[config.mk]
export PLATFORM = ihp-sg13g2
export DESIGN_NAME = i2c_reg_bridge
export DESIGN_NICKNAME = d
export VERILOG_FILES = /design/src/rtl/i2c_reg_bridge_pkg.sv /design/src/rtl/i2c_reg_bridge.sv
export SDC_FILE = /design/constraint.sdc
export NUM_CORES = 1
export LEC_CHECK = 0
export BUFFER_PORTS_ARGS = -buffer_cell sg13g2_buf_1
export CAP_MARGIN = 15
export CELL_PAD_IN_SITES_DETAIL_PLACEMENT = 2
export CELL_PAD_IN_SITES_GLOBAL_PLACEMENT = 2
export CORE_MARGIN = 20
export CORE_UTILIZATION = 30
export CTS_BUF_LIST = sg13g2_buf_16
export CTS_CLUSTER_SIZE = 7
export DETAILED_ROUTE_END_ITERATION = 16
export PLACE_DENSITY = 0.78
export SLEW_MARGIN = 0
export SYNTH_ARGS = -nofsm -noshare
export SYNTH_HDL_FRONTEND = slang
export SYNTH_SLANG_ARGS = --single-unit
[constraint.sdc]
create_clock -name clk -period 1.19 [get_ports clk]
set_clock_uncertainty 0.15 [all_clocks]
set_input_delay 0.1785 -clock clk [delete_from_list [all_inputs] [get_ports clk]]
set_output_delay 0.1785 -clock clk [all_outputs]
set_load 0.02 [all_outputs]
[src/rtl/i2c_reg_bridge_pkg.sv]
// Shared types for the I2C register bridge: FSM states and byte-index type.
package i2c_reg_bridge_pkg;

    localparam int BYTE_W = 8;

    typedef enum logic [1:0] {
        READ_S  = 2'd0,
        READY_S = 2'd1,
        WRITE_S = 2'd2
    } StateType;

    // Selects one of up to four address/data bytes.
    typedef logic [1:0] IdxType;

endpackage

[src/rtl/i2c_reg_bridge.sv]
// Bridges I2C slave byte streams to an auto-incrementing register bus; rxAck one cycle after consume, regWr from the same edge.
// No byte is consumed outside READY_S, so the slave stretches SCL while a register access is pending.
module i2c_reg_bridge
    import i2c_reg_bridge_pkg::*;
#(
    parameter int TPD_P        = 1,
    parameter int ADDR_BYTES_P = 1,
    parameter int DATA_BYTES_P = 1,
    parameter bit ENDIAN_P     = 1'b1,
    parameter int TIMEOUT_P    = 255
) (
    input  logic                      clk,
    input  logic                      aRstN,
    output logic                      enable,
    input  logic                      rxActive,
    input  logic                      rxValid,
    input  logic [BYTE_W-1:0]         rxData,
    output logic                      rxAck,
    input  logic                      txActive,
    input  logic                      txAck,
    input  logic                      nack,
    output logic                      txValid,
    output logic [BYTE_W-1:0]         txData,
    output logic [8*ADDR_BYTES_P-1:0] regAddr,
    output logic                      regWr,
    output logic [8*DATA_BYTES_P-1:0] regWrData,
    output logic                      regRd,
    input  logic [8*DATA_BYTES_P-1:0] regRdData,
    input  logic                      regAck,
    output logic                      regTimeout
);

    localparam int AW = 8 * ADDR_BYTES_P;
    localparam int DW = 8 * DATA_BYTES_P;
    localparam int TW = $clog2(TIMEOUT_P + 1);
    localparam IdxType ADDR_LAST = IdxType'(ADDR_BYTES_P - 1);
    localparam IdxType DATA_LAST = IdxType'(DATA_BYTES_P - 1);
    localparam logic [TW-1:0] TMO_LAST = TW'(TIMEOUT_P - 1);

    typedef struct packed {
        StateType      state;
        logic          enable;
        logic          rx_active;
        logic          start_pend;
        logic          addr_phase;
        IdxType        addr_idx;
        IdxType        byte_idx;
        IdxType        data_idx;
        logic [AW-1:0] ptr;
        logic [DW-1:0] rd_buf;
        logic [DW-1:0] wr_buf;
        logic          rx_ack;
        logic          reg_rd;
        logic          reg_wr;
        logic          timeout;
        logic [TW-1:0] tmo_cnt;
    } RegType;

    localparam RegType REG_INIT = '{state: READ_S, default: '0};

    RegType r_q, r_d;

    // Wire position of the idx-th transferred byte within a data word.
    function automatic IdxType lane(input IdxType idx);
        return ENDIAN_P ? IdxType'(DATA_LAST - idx) : idx;
    endfunction

    function automatic logic [7:0] get_byte(input logic [DW-1:0] buf_v, input IdxType idx);
        logic [7:0] b;
        b = '0;
        for (int i = 0; i < DATA_BYTES_P; i++)
            if (idx == IdxType'(i)) b = buf_v[8*i +: 8];
        return b;
    endfunction

    function automatic logic [DW-1:0] put_byte(input logic [DW-1:0] buf_v, input IdxType idx,
                                               input logic [7:0] b);
        logic [DW-1:0] res;
        res = buf_v;
        for (int i = 0; i < DATA_BYTES_P; i++)
            if (idx == IdxType'(i)) res[8*i +: 8] = b;
        return res;
    endfunction

    always_comb begin
        r_d           = r_q;
        r_d.enable    = 1'b1;
        r_d.rx_ack    = 1'b0;
        r_d.timeout   = 1'b0;
        r_d.rx_active = rxActive;

        // A start seen mid-access is held until the FSM is back in READY_S.
        if (rxActive && !r_q.rx_active) r_d.start_pend = 1'b1;
        if (!rxActive && r_q.rx_active) begin
            r_d.start_pend = 1'b0;
            r_d.addr_phase = 1'b0;
            r_d.data_idx   = '0;
        end

        unique case (r_q.state)
            READ_S: begin
                if (!r_q.reg_rd) begin
                    r_d.reg_rd  = 1'b1;
                    r_d.tmo_cnt = '0;
                end else if (regAck) begin
                    r_d.reg_rd   = 1'b0;
                    r_d.rd_buf   = regRdData;
                    r_d.byte_idx = '0;
                    r_d.state    = READY_S;
                end else if (r_q.tmo_cnt == TMO_LAST) begin
                    r_d.reg_rd   = 1'b0;
                    r_d.rd_buf   = '1;
                    r_d.byte_idx = '0;
                    r_d.timeout  = 1'b1;
                    r_d.state    = READY_S;
                end else begin
                    r_d.tmo_cnt = r_q.tmo_cnt + 1'b1;
                end
            end
            READY_S: begin
                if (r_d.start_pend) begin
                    r_d.start_pend = 1'b0;
                    r_d.addr_phase = 1'b1;
                    r_d.addr_idx   = '0;
                    r_d.data_idx   = '0;
                end
                if (rxValid && !r_q.rx_ack) begin
                    r_d.rx_ack = 1'b1;
                    if (r_d.addr_phase) begin
                        r_d.ptr = AW'({r_q.ptr, rxData});
                        if (r_d.addr_idx == ADDR_LAST) begin
                            r_d.addr_phase = 1'b0;
                            r_d.addr_idx   = '0;
                            r_d.state      = READ_S;
                        end else begin
                            r_d.addr_idx = r_d.addr_idx + 1'b1;
                        end
                    end else begin
                        r_d.wr_buf = put_byte(r_q.wr_buf, lane(r_d.data_idx), rxData);
                        if (r_d.data_idx == DATA_LAST) begin
                            r_d.data_idx = '0;
                            r_d.reg_wr   = 1'b1;
                            r_d.tmo_cnt  = '0;
                            r_d.state    = WRITE_S;
                        end else begin
                            r_d.data_idx = r_d.data_idx + 1'b1;
                        end
                    end
                end else if (txAck) begin
                    if (r_q.byte_idx == DATA_LAST) begin
                        r_d.ptr   = r_q.ptr + 1'b1;
                        r_d.state = READ_S;
                    end else begin
                        r_d.byte_idx = r_q.byte_idx + 1'b1;
                    end
                end
            end
            WRITE_S: begin
                if (regAck || r_q.tmo_cnt == TMO_LAST) begin
                    r_d.reg_wr  = 1'b0;
                    r_d.timeout = !regAck;
                    r_d.ptr     = r_q.ptr + 1'b1;
                    r_d.state   = READ_S;
                end else begin
                    r_d.tmo_cnt = r_q.tmo_cnt + 1'b1;
                end
            end
            default: r_d.state = READ_S;
        endcase
    end

    always_ff @(posedge clk or negedge aRstN) begin
        if (!aRstN) r_q <= REG_INIT;
        else        r_q <= r_d;
    end

    assign enable     = r_q.enable;
    assign rxAck      = r_q.rx_ack;
    assign txValid    = (r_q.state == READY_S);
    assign txData     = get_byte(r_q.rd_buf, lane(r_q.byte_idx));
    assign regAddr    = r_q.ptr;
    assign regWr      = r_q.reg_wr;
    assign regWrData  = r_q.wr_buf;
    assign regRd      = r_q.reg_rd;
    assign regTimeout = r_q.timeout;

    // Observation-only and reserved inputs; the delay parameter has no synthesizable meaning.
    logic unused_ok;
    assign unused_ok = ^{txActive, nack, (TPD_P != 0)};

endmodule
==> impl_metrics.json, run 1 <==
{
  "drtPass1Iterations": 4,
  "power.internal_mw": 4.97,
  "reg2regPathDepth": 6,
  "tap_cells": 0,
  "reg2reg_from": "r_q[1]",
  "yosys_warnings": 1,
  "ys_ff_latch": 48,
  "finalMaxSlewViolations": 0,
  "synth_cell_types": 32,
  "crit_fanout": 7,
  "drv_fanout": 0,
  "synth.avg_cell_area_um2": 16.4,
  "drive_gt1_share_pct": 17.6,
  "slew_headroom_pct": 91.1,
  "maxCapViolCount": 0,
  "drc": 0,
  "status": "finished, violations left",
  "grt_pass1_wl_um": 16500,
  "period_needed_ps": 1210,
  "grt_max_degree": 9,
  "n_antenna_cell": 0,
  "synth-seq-area-share_pct": 50.5,
  "rsz0062_at_grt": "yes",
  "via_per_inst": 5.89,
  "hold_violations": 0,
  "via_count": 2281,
  "switching_share_pct": 27.9,
  "wl_metal2_um": 5850,
  "setup_viol": 7,
  "core_area_um2": 15000,
  "die_w_um": 165,
  "cp.required_ps": 1080,
  "crit_type": "flip-flop to flip-flop",
  "critPathArrivalTime_ps": 1090,
  "ir_drop_mv": 14.6,
  "final.setup.worst_slack_ps": -16.8,
  "yosys.area.top_type": "dfrbpq_1",
  "syn_nets": 308,
  "cts_buffers": 9,
  "clk_path_buf_depth": 2,
  "route.metal4.wl_um": 74,
  "tightestPinTransition_ps": 222,
  "cts_tree": "built",
  "postSynthCellCount": 284,
  "violations": "setup timing",
  "min_from": "regRdData[4]",
  "cts.clk_slew.worst_paths_ps": 20,
  "syn-cell-area_um2": 4660,
  "power_frac_comb_pct": 31.4,
  "grt_pass1_vias": 2530,
  "fillers": 1018,
  "cp-end-kind": "flip-flop",
  "drt_iter0_drc": 93,
  "area_growth_pct": 26.5,
  "ant_nets": 0,
  "hpwl_um": 8350,
  "antenna_found_initial": 0,
  "fin_crit_sh_pct": 101,
  "dieHeight_um": 165,
  "nNetsFinal": 413,
  "pre_cts_slack_ps": -86.4,
  "synth_area_leaders": "dfrbpq_1, o21ai_1, mux2_1",
  "rrSetupSlack_ps": -20,
  "die_area_um2": 27100,
  "htree_levels": 3,
  "p_seq_share_pct": 45.8,
  "startpoint_type": "flip-flop",
  "powerDensity_nw_per_um2": 1170,
  "track_usage_pct": 5.45,
  "power.leakage_nw": 597,
  "io_pins": 54,
  "clock_latency_ps": 160,
  "crit_end": "regAddr[6]",
  "placementRows": 32,
  "clkSinkCount": 48,
  "wl_metal3_um": 4700,
  "hold_buffers": 0,
  "cts-root-buf": "buf_16",
  "setup_tns_ps": -81.1,
  "switchingPower_mw": 1.92,
  "reg2reg_to": "regAddr[6]",
  "wl_per_cell_um": 27.5,
  "hold_class": "input port to flip-flop",
  "port_buffers": 51,
  "initial_core_util_pct": 31.0,
  "gp_congestion": 0.513,
  "crit_path_start": "r_q[1]",
  "grt.overflow.total": 0,
  "synth_top_cell_area_share_pct": 50.5,
  "drt-total-wl_um": 10600,
  "fmax_mhz": 829,
  "power_frac_clock_pct": 22.8
}
per-stage QoR:
step / std cells / hold WS [ps] / utilization (%) / instance area, um^2 / total power, mW
after global routing: 387 / 65.0 / 39.2 / 5890 / 7.26
final: 387 / 59.7 / 39.2 / 5890 / 6.89
after CTS: 380 / 49.0 / 38.2 / 5740 / 6.85
after global placement: 368 / 120 / 35.1 / 5280 / 5.10
after floorplan: 284 / 60.7 / - / 4660 / 4.60
after detailed placement: 368 / 125 / 35.1 / 5280 / 5.19
cells in the mapped netlist:
| master | number |
|---|---|
| a21oi_1 | 8 |
| nand2_1 | 18 |
| o21ai_1 | 31 |
| nand4_1 | 6 |
| or3_1 | 1 |
| a21o_1 | 5 |
| mux2_1 | 11 |
| nand2_2 | 1 |
| and4_1 | 3 |
| xor2_1 | 7 |
| nand2b_2 | 1 |
| and2_1 | 16 |
| xnor2_1 | 2 |
| and3_1 | 3 |
| or2_1 | 6 |
| inv_1 | 15 |
| nor4_1 | 3 |
| inv_4 | 1 |
| buf_1 | 19 |
| a22oi_1 | 9 |
| buf_4 | 3 |
| nand3_1 | 16 |
| buf_2 | 1 |
| nor2_2 | 4 |
| nor2b_1 | 12 |
| buf_8 | 3 |
| dfrbpq_1 | 48 |
| tiehi | 1 |
| nor3_1 | 4 |
| nand2b_1 | 8 |
| nor2_1 | 15 |
| nor2b_2 | 3 |
power groups by stage:
stage / Combinational [mW] / Clock, mW / Sequential [mW]
6_report: 2.16 / 1.57 / 3.16
3_3_place_gp: 1.97 / 0 / 3.13
4_1_cts: 2.10 / 1.60 / 3.14
2_1_floorplan: 1.47 / 0 / 3.13
3_5_place_dp: 2.05 / 0 / 3.14
5_1_grt: 2.40 / 1.66 / 3.20
registers in the layout (all words and copies together) (netlist names):
name,flops
regRd,1
regAddr,8
regTimeout,1
r_q,27
rxAck,1
regWrData,8
enable,1
regWr,1
worst min path at each step:
stage / endpoint / slack, ps / depth (start not counted)
floorplan: r_q[44] / 60 / 0
global placement: r_q[22] / 120 / 2
detailed placement: r_q[24] / 120 / 2
CTS: r_q[24] / 50 / 3
global route: regWrData[6] / 60 / 2
finish: r_q[24] / 60 / 3
logic make-up after synthesis:
family,Yosys count,share of synthesized area [%]
simple gates,120,23.6
compound gates,53,11.1
flops,48,50.5
buf+inv,42,7.59
mux,11,4.28
xor+xnor,9,2.80
other cells,1,0.156
final cells by class:
type	count	area, um^2	share of cell area (%)
flip-flops and latches	48	2370	40.1
inverters	16	92.5	1.57
clock buffers	9	408	6.93
tie cells	1	7.26	0.123
multi-input cells	193	2020	34.2
repair buffers	120	1000	17.0
per-layer routing:
metal	up-vias	GRT usage [%]	part of all wire, %
Metal2	1062	13.7	55
Metal3	21	8.64	44
Metal5	-	0	0.075
Metal1	1194	-	-
Metal4	4	0	0.70
timing repair:
action                                  CTS  global route
endpoints found under the setup margin   38            45
pin swaps                                17            17
setup buffers                             3             9
gates resized for setup                  11            29
cloned                                    0             0
cells in the final DEF (no fill, tap or decap), types with 11 or more instances in the layout:
| master | Yosys | layout |
|---|---|---|
| nand2_1 | 18 | 11 |
| dfrbpq_1 | 48 | 40 |
| nor2_1 | 15 | 15 |
| buf_2 | 1 | 13 |
| and2_1 | 16 | 15 |
| buf_1 | 19 | 97 |
| mux2_1 | 11 | 11 |
| nand3_1 | 16 | 16 |
| o21ai_1 | 31 | 31 |
| inv_1 | 15 | 15 |
worst max-delay path, cell delays in order (launching register included):
cell and delay, ps:
dfrbpq_2 180, and4_1 190, nand4_1 120, nand4_1 100
buf_1 90, and2_2 160, a22oi_1 90
(Power assumes the default switching activity.)
==> run 2, diff against run 1 <==
- ABC_AREA: default -> 1
- CTS_CLUSTER_DIAMETER: default -> 100
- PLACE_DENSITY: 0.78 -> 0.81
==> impl_metrics.json, run 2 <==
{
  "status": "finished, violations left",
  "violations": "setup timing",
  "synth_cell_types": 28,
  "core_area_um2": 15100,
  "crit_path_start": "r_q[47]",
  "cp.required_ps": 1070,
  "placementRows": 32,
  "hold_class": "input port to flip-flop",
  "grt_max_degree": 9,
  "io_pins": 54,
  "hold_violations": 0,
  "startpoint_type": "flip-flop",
  "powerDensity_nw_per_um2": 1180,
  "cts-root-buf": "buf_16",
  "yosys_warnings": 1,
  "die_area_um2": 27200,
  "die_w_um": 165,
  "wl_metal2_um": 9030,
  "fmax_mhz": 713,
  "clock_latency_ps": 160,
  "synth.avg_cell_area_um2": 14.0,
  "slew_headroom_pct": 89.5,
  "min_from": "rxData[4]",
  "n_antenna_cell": 0,
  "clkSinkCount": 48,
  "cts_buffers": 9,
  "htree_levels": 3,
  "yosys.area.top_type": "dfrbpq_1",
  "setup_tns_ps": -4340,
  "fin_crit_sh_pct": 118,
  "setup_viol": 41,
  "cp_cell_sequence": "nor2_2, nand2_2, nor2_2, nand2_2, inv_2, nand2_2, buf_8, buf_2, buf_8, o21ai_1",
  "dieHeight_um": 165,
  "grt_util_metal2_pct": 19.0,
  "grt_pass1_vias": 2887,
  "layout.cells.non_filler": 487,
  "ys_ff_latch": 48,
  "maxCapViolCount": 0,
  "reg2reg_from": "r_q[47]",
  "wl_metal3_um": 5570,
  "cp_common_cell": "nand2_2",
  "largest_reg_flops": 27,
  "hold_ws_ps": 64.2,
  "synth-seq-area-share_pct": 50.2,
  "synth_area_leaders": "dfrbpq_1, nand2_1, o21ai_1",
  "metal4_usage_pct": 0.186,
  "yosysMostFrequentCell": "nand2_1",
  "slowest_delay_ps": 210,
  "critPathArrivalTime_ps": 1280,
  "gr-usage-metal3_pct": 8.98,
  "grt.overflow.total": 0,
  "antenna_found_initial": 0,
  "grt-busiest-layer": "Metal2",
  "crit_type": "flip-flop to flip-flop",
  "crit_fanout": 4,
  "postPlaceCellArea_um2": 5540,
  "tightestPinTransition_ps": 262,
  "nNetsFinal": 513,
  "drtPass1Iterations": 4,
  "synthFlopType": "dfrbpq_1",
  "ant_nets": 0,
  "cpMaxStageDelayCell": "dfrbpq_1",
  "drv_fanout": 0,
  "fin_area_um2": 6640,
  "power.leakage_nw": 563,
  "via_count": 2798,
  "rsz0062_at_grt": "yes",
  "top_register": "r_q",
  "gp_congestion": 0.499,
  "finalMaxSlewViolations": 0,
  "tap_cells": 0,
  "port_buffers": 51,
  "drt_iter0_drc": 160,
  "synth_common_cells": "nand2_1, o21ai_1, dfrbpq_1",
  "power_mw": 7.87,
  "track_usage_pct": 6.75,
  "cts_tree": "built",
  "postSynthCellCount": 336,
  "final.setup.worst_slack_ps": -213,
  "clk_path_buf_depth": 2,
  "cp-end-kind": "flip-flop",
  "dp.cells": 437,
  "wl_per_cell_um": 30.8,
  "syn-cell-area_um2": 4690,
  "drive_gt1_share_pct": 27.5,
  "area_growth_pct": 41.7,
  "drc": 0,
  "final_common_cell": "buf_1",
  "drt-total-wl_um": 15000,
  "period_needed_ps": 1400,
  "final_cell_mix": "buf_1, o21ai_1, nand2_2, dfrbpq_1, inv_1",
  "syn_nets": 360,
  "ir_drop_mv": 14.4,
  "route.metal4.wl_um": 404,
  "synth_top_cell_area_share_pct": 50.2,
  "cts.clk_slew.worst_paths_ps": 20,
  "hpwl_um": 8500,
  "via_per_inst": 5.75,
  "grt_pass1_wl_um": 20300,
  "initial_core_util_pct": 31.1
}
[run 2: cell types whose count changed in the layout (fill, tap and decap cells not counted), moves of 11 or more]
cell	before	now
and2_1	15	0
nand2_2	8	42
nand2_1	11	31
o21ai_1	31	49
buf_1	97	124
mux2_1	11	0
inv_1	15	39
buf_8	4	16
[run 2: final cells by class]
| cell class | instances | area (um^2) |
|---|---|---|
| inverters | 52 | 325 |
| flip-flops and latches | 48 | 2360 |
| multi-input cells | 213 | 2020 |
| fillers | 1025 | 8450 |
| tie cells | 1 | 7.26 |
| repair buffers | 164 | 1520 |
| clock buffers | 9 | 408 |
[run 2: power by group]
| group | internal [mW] | switching, mW |
|---|---|---|
| registers | 2.98 | 0.234 |
| clock network | 1.10 | 0.504 |
| logic | 1.25 | 1.79 |
| total | 5.33 | 2.53 |
[run 2: through the flow]
stage               setup WS (ps)  util (%)
finish                       -213      44.0
global route                 -287      44.0
CTS                         -39.2      41.5
detailed placement           -145      36.7
global placement            -65.1      36.7
floorplan                    65.5         -
[run 2: cells by family (layout without fill, tap and decap cells)]
| family | count (synthesis) | in the layout | synth area share, % |
|---|---|---|---|
| and+or+nand+nor | 147 | 147 | 25.6 |
| AOI/OAI and AO/OA | 63 | 63 | 12.5 |
| buffers and inverters | 74 | 225 | 10.6 |
| other | 1 | 1 | 0.155 |
| xor gates and xnor gates | 3 | 3 | 0.929 |
| DFF | 48 | 48 | 50.2 |
[run 2: final timing paths]
kind,slack (ps),end,cells past startpoint
hold reg to reg,140,regWrData[0],2
setup reg to reg,-210,regWrData[3],10
max in group asynchronous,370,r_q[1],2
hold / removal,60,regWrData[4],3
setup / recovery,-210,regWrData[3],10
min in group asynchronous,180,regWrData[4],1
[run 2: worst max-delay path: cells and delay by family (launching register included)]
family,cells,cell delay (ps)
flip-flops,1,210
buffers and inverters,4,320
AO/OA/AOI/OAI,1,90
AND/OR/NAND/NOR,5,490
[run 2: repair_timing]
item | in CTS | in global routing
resized for setup | 33 | 68
hold buffers | 1 | 0
endpoints found under the setup margin | 43 | 52
setup buffers | 25 | 21
pin swaps | 4 | 20
hold endpoints to repair | 1 | 0
[run 2: metal layers]
metal   vias up  part of all wire [%]
Metal1     1390                     -
Metal2     1355                    60
Metal3       53                    37
Metal4        0                   2.7
Metal5        -                     0
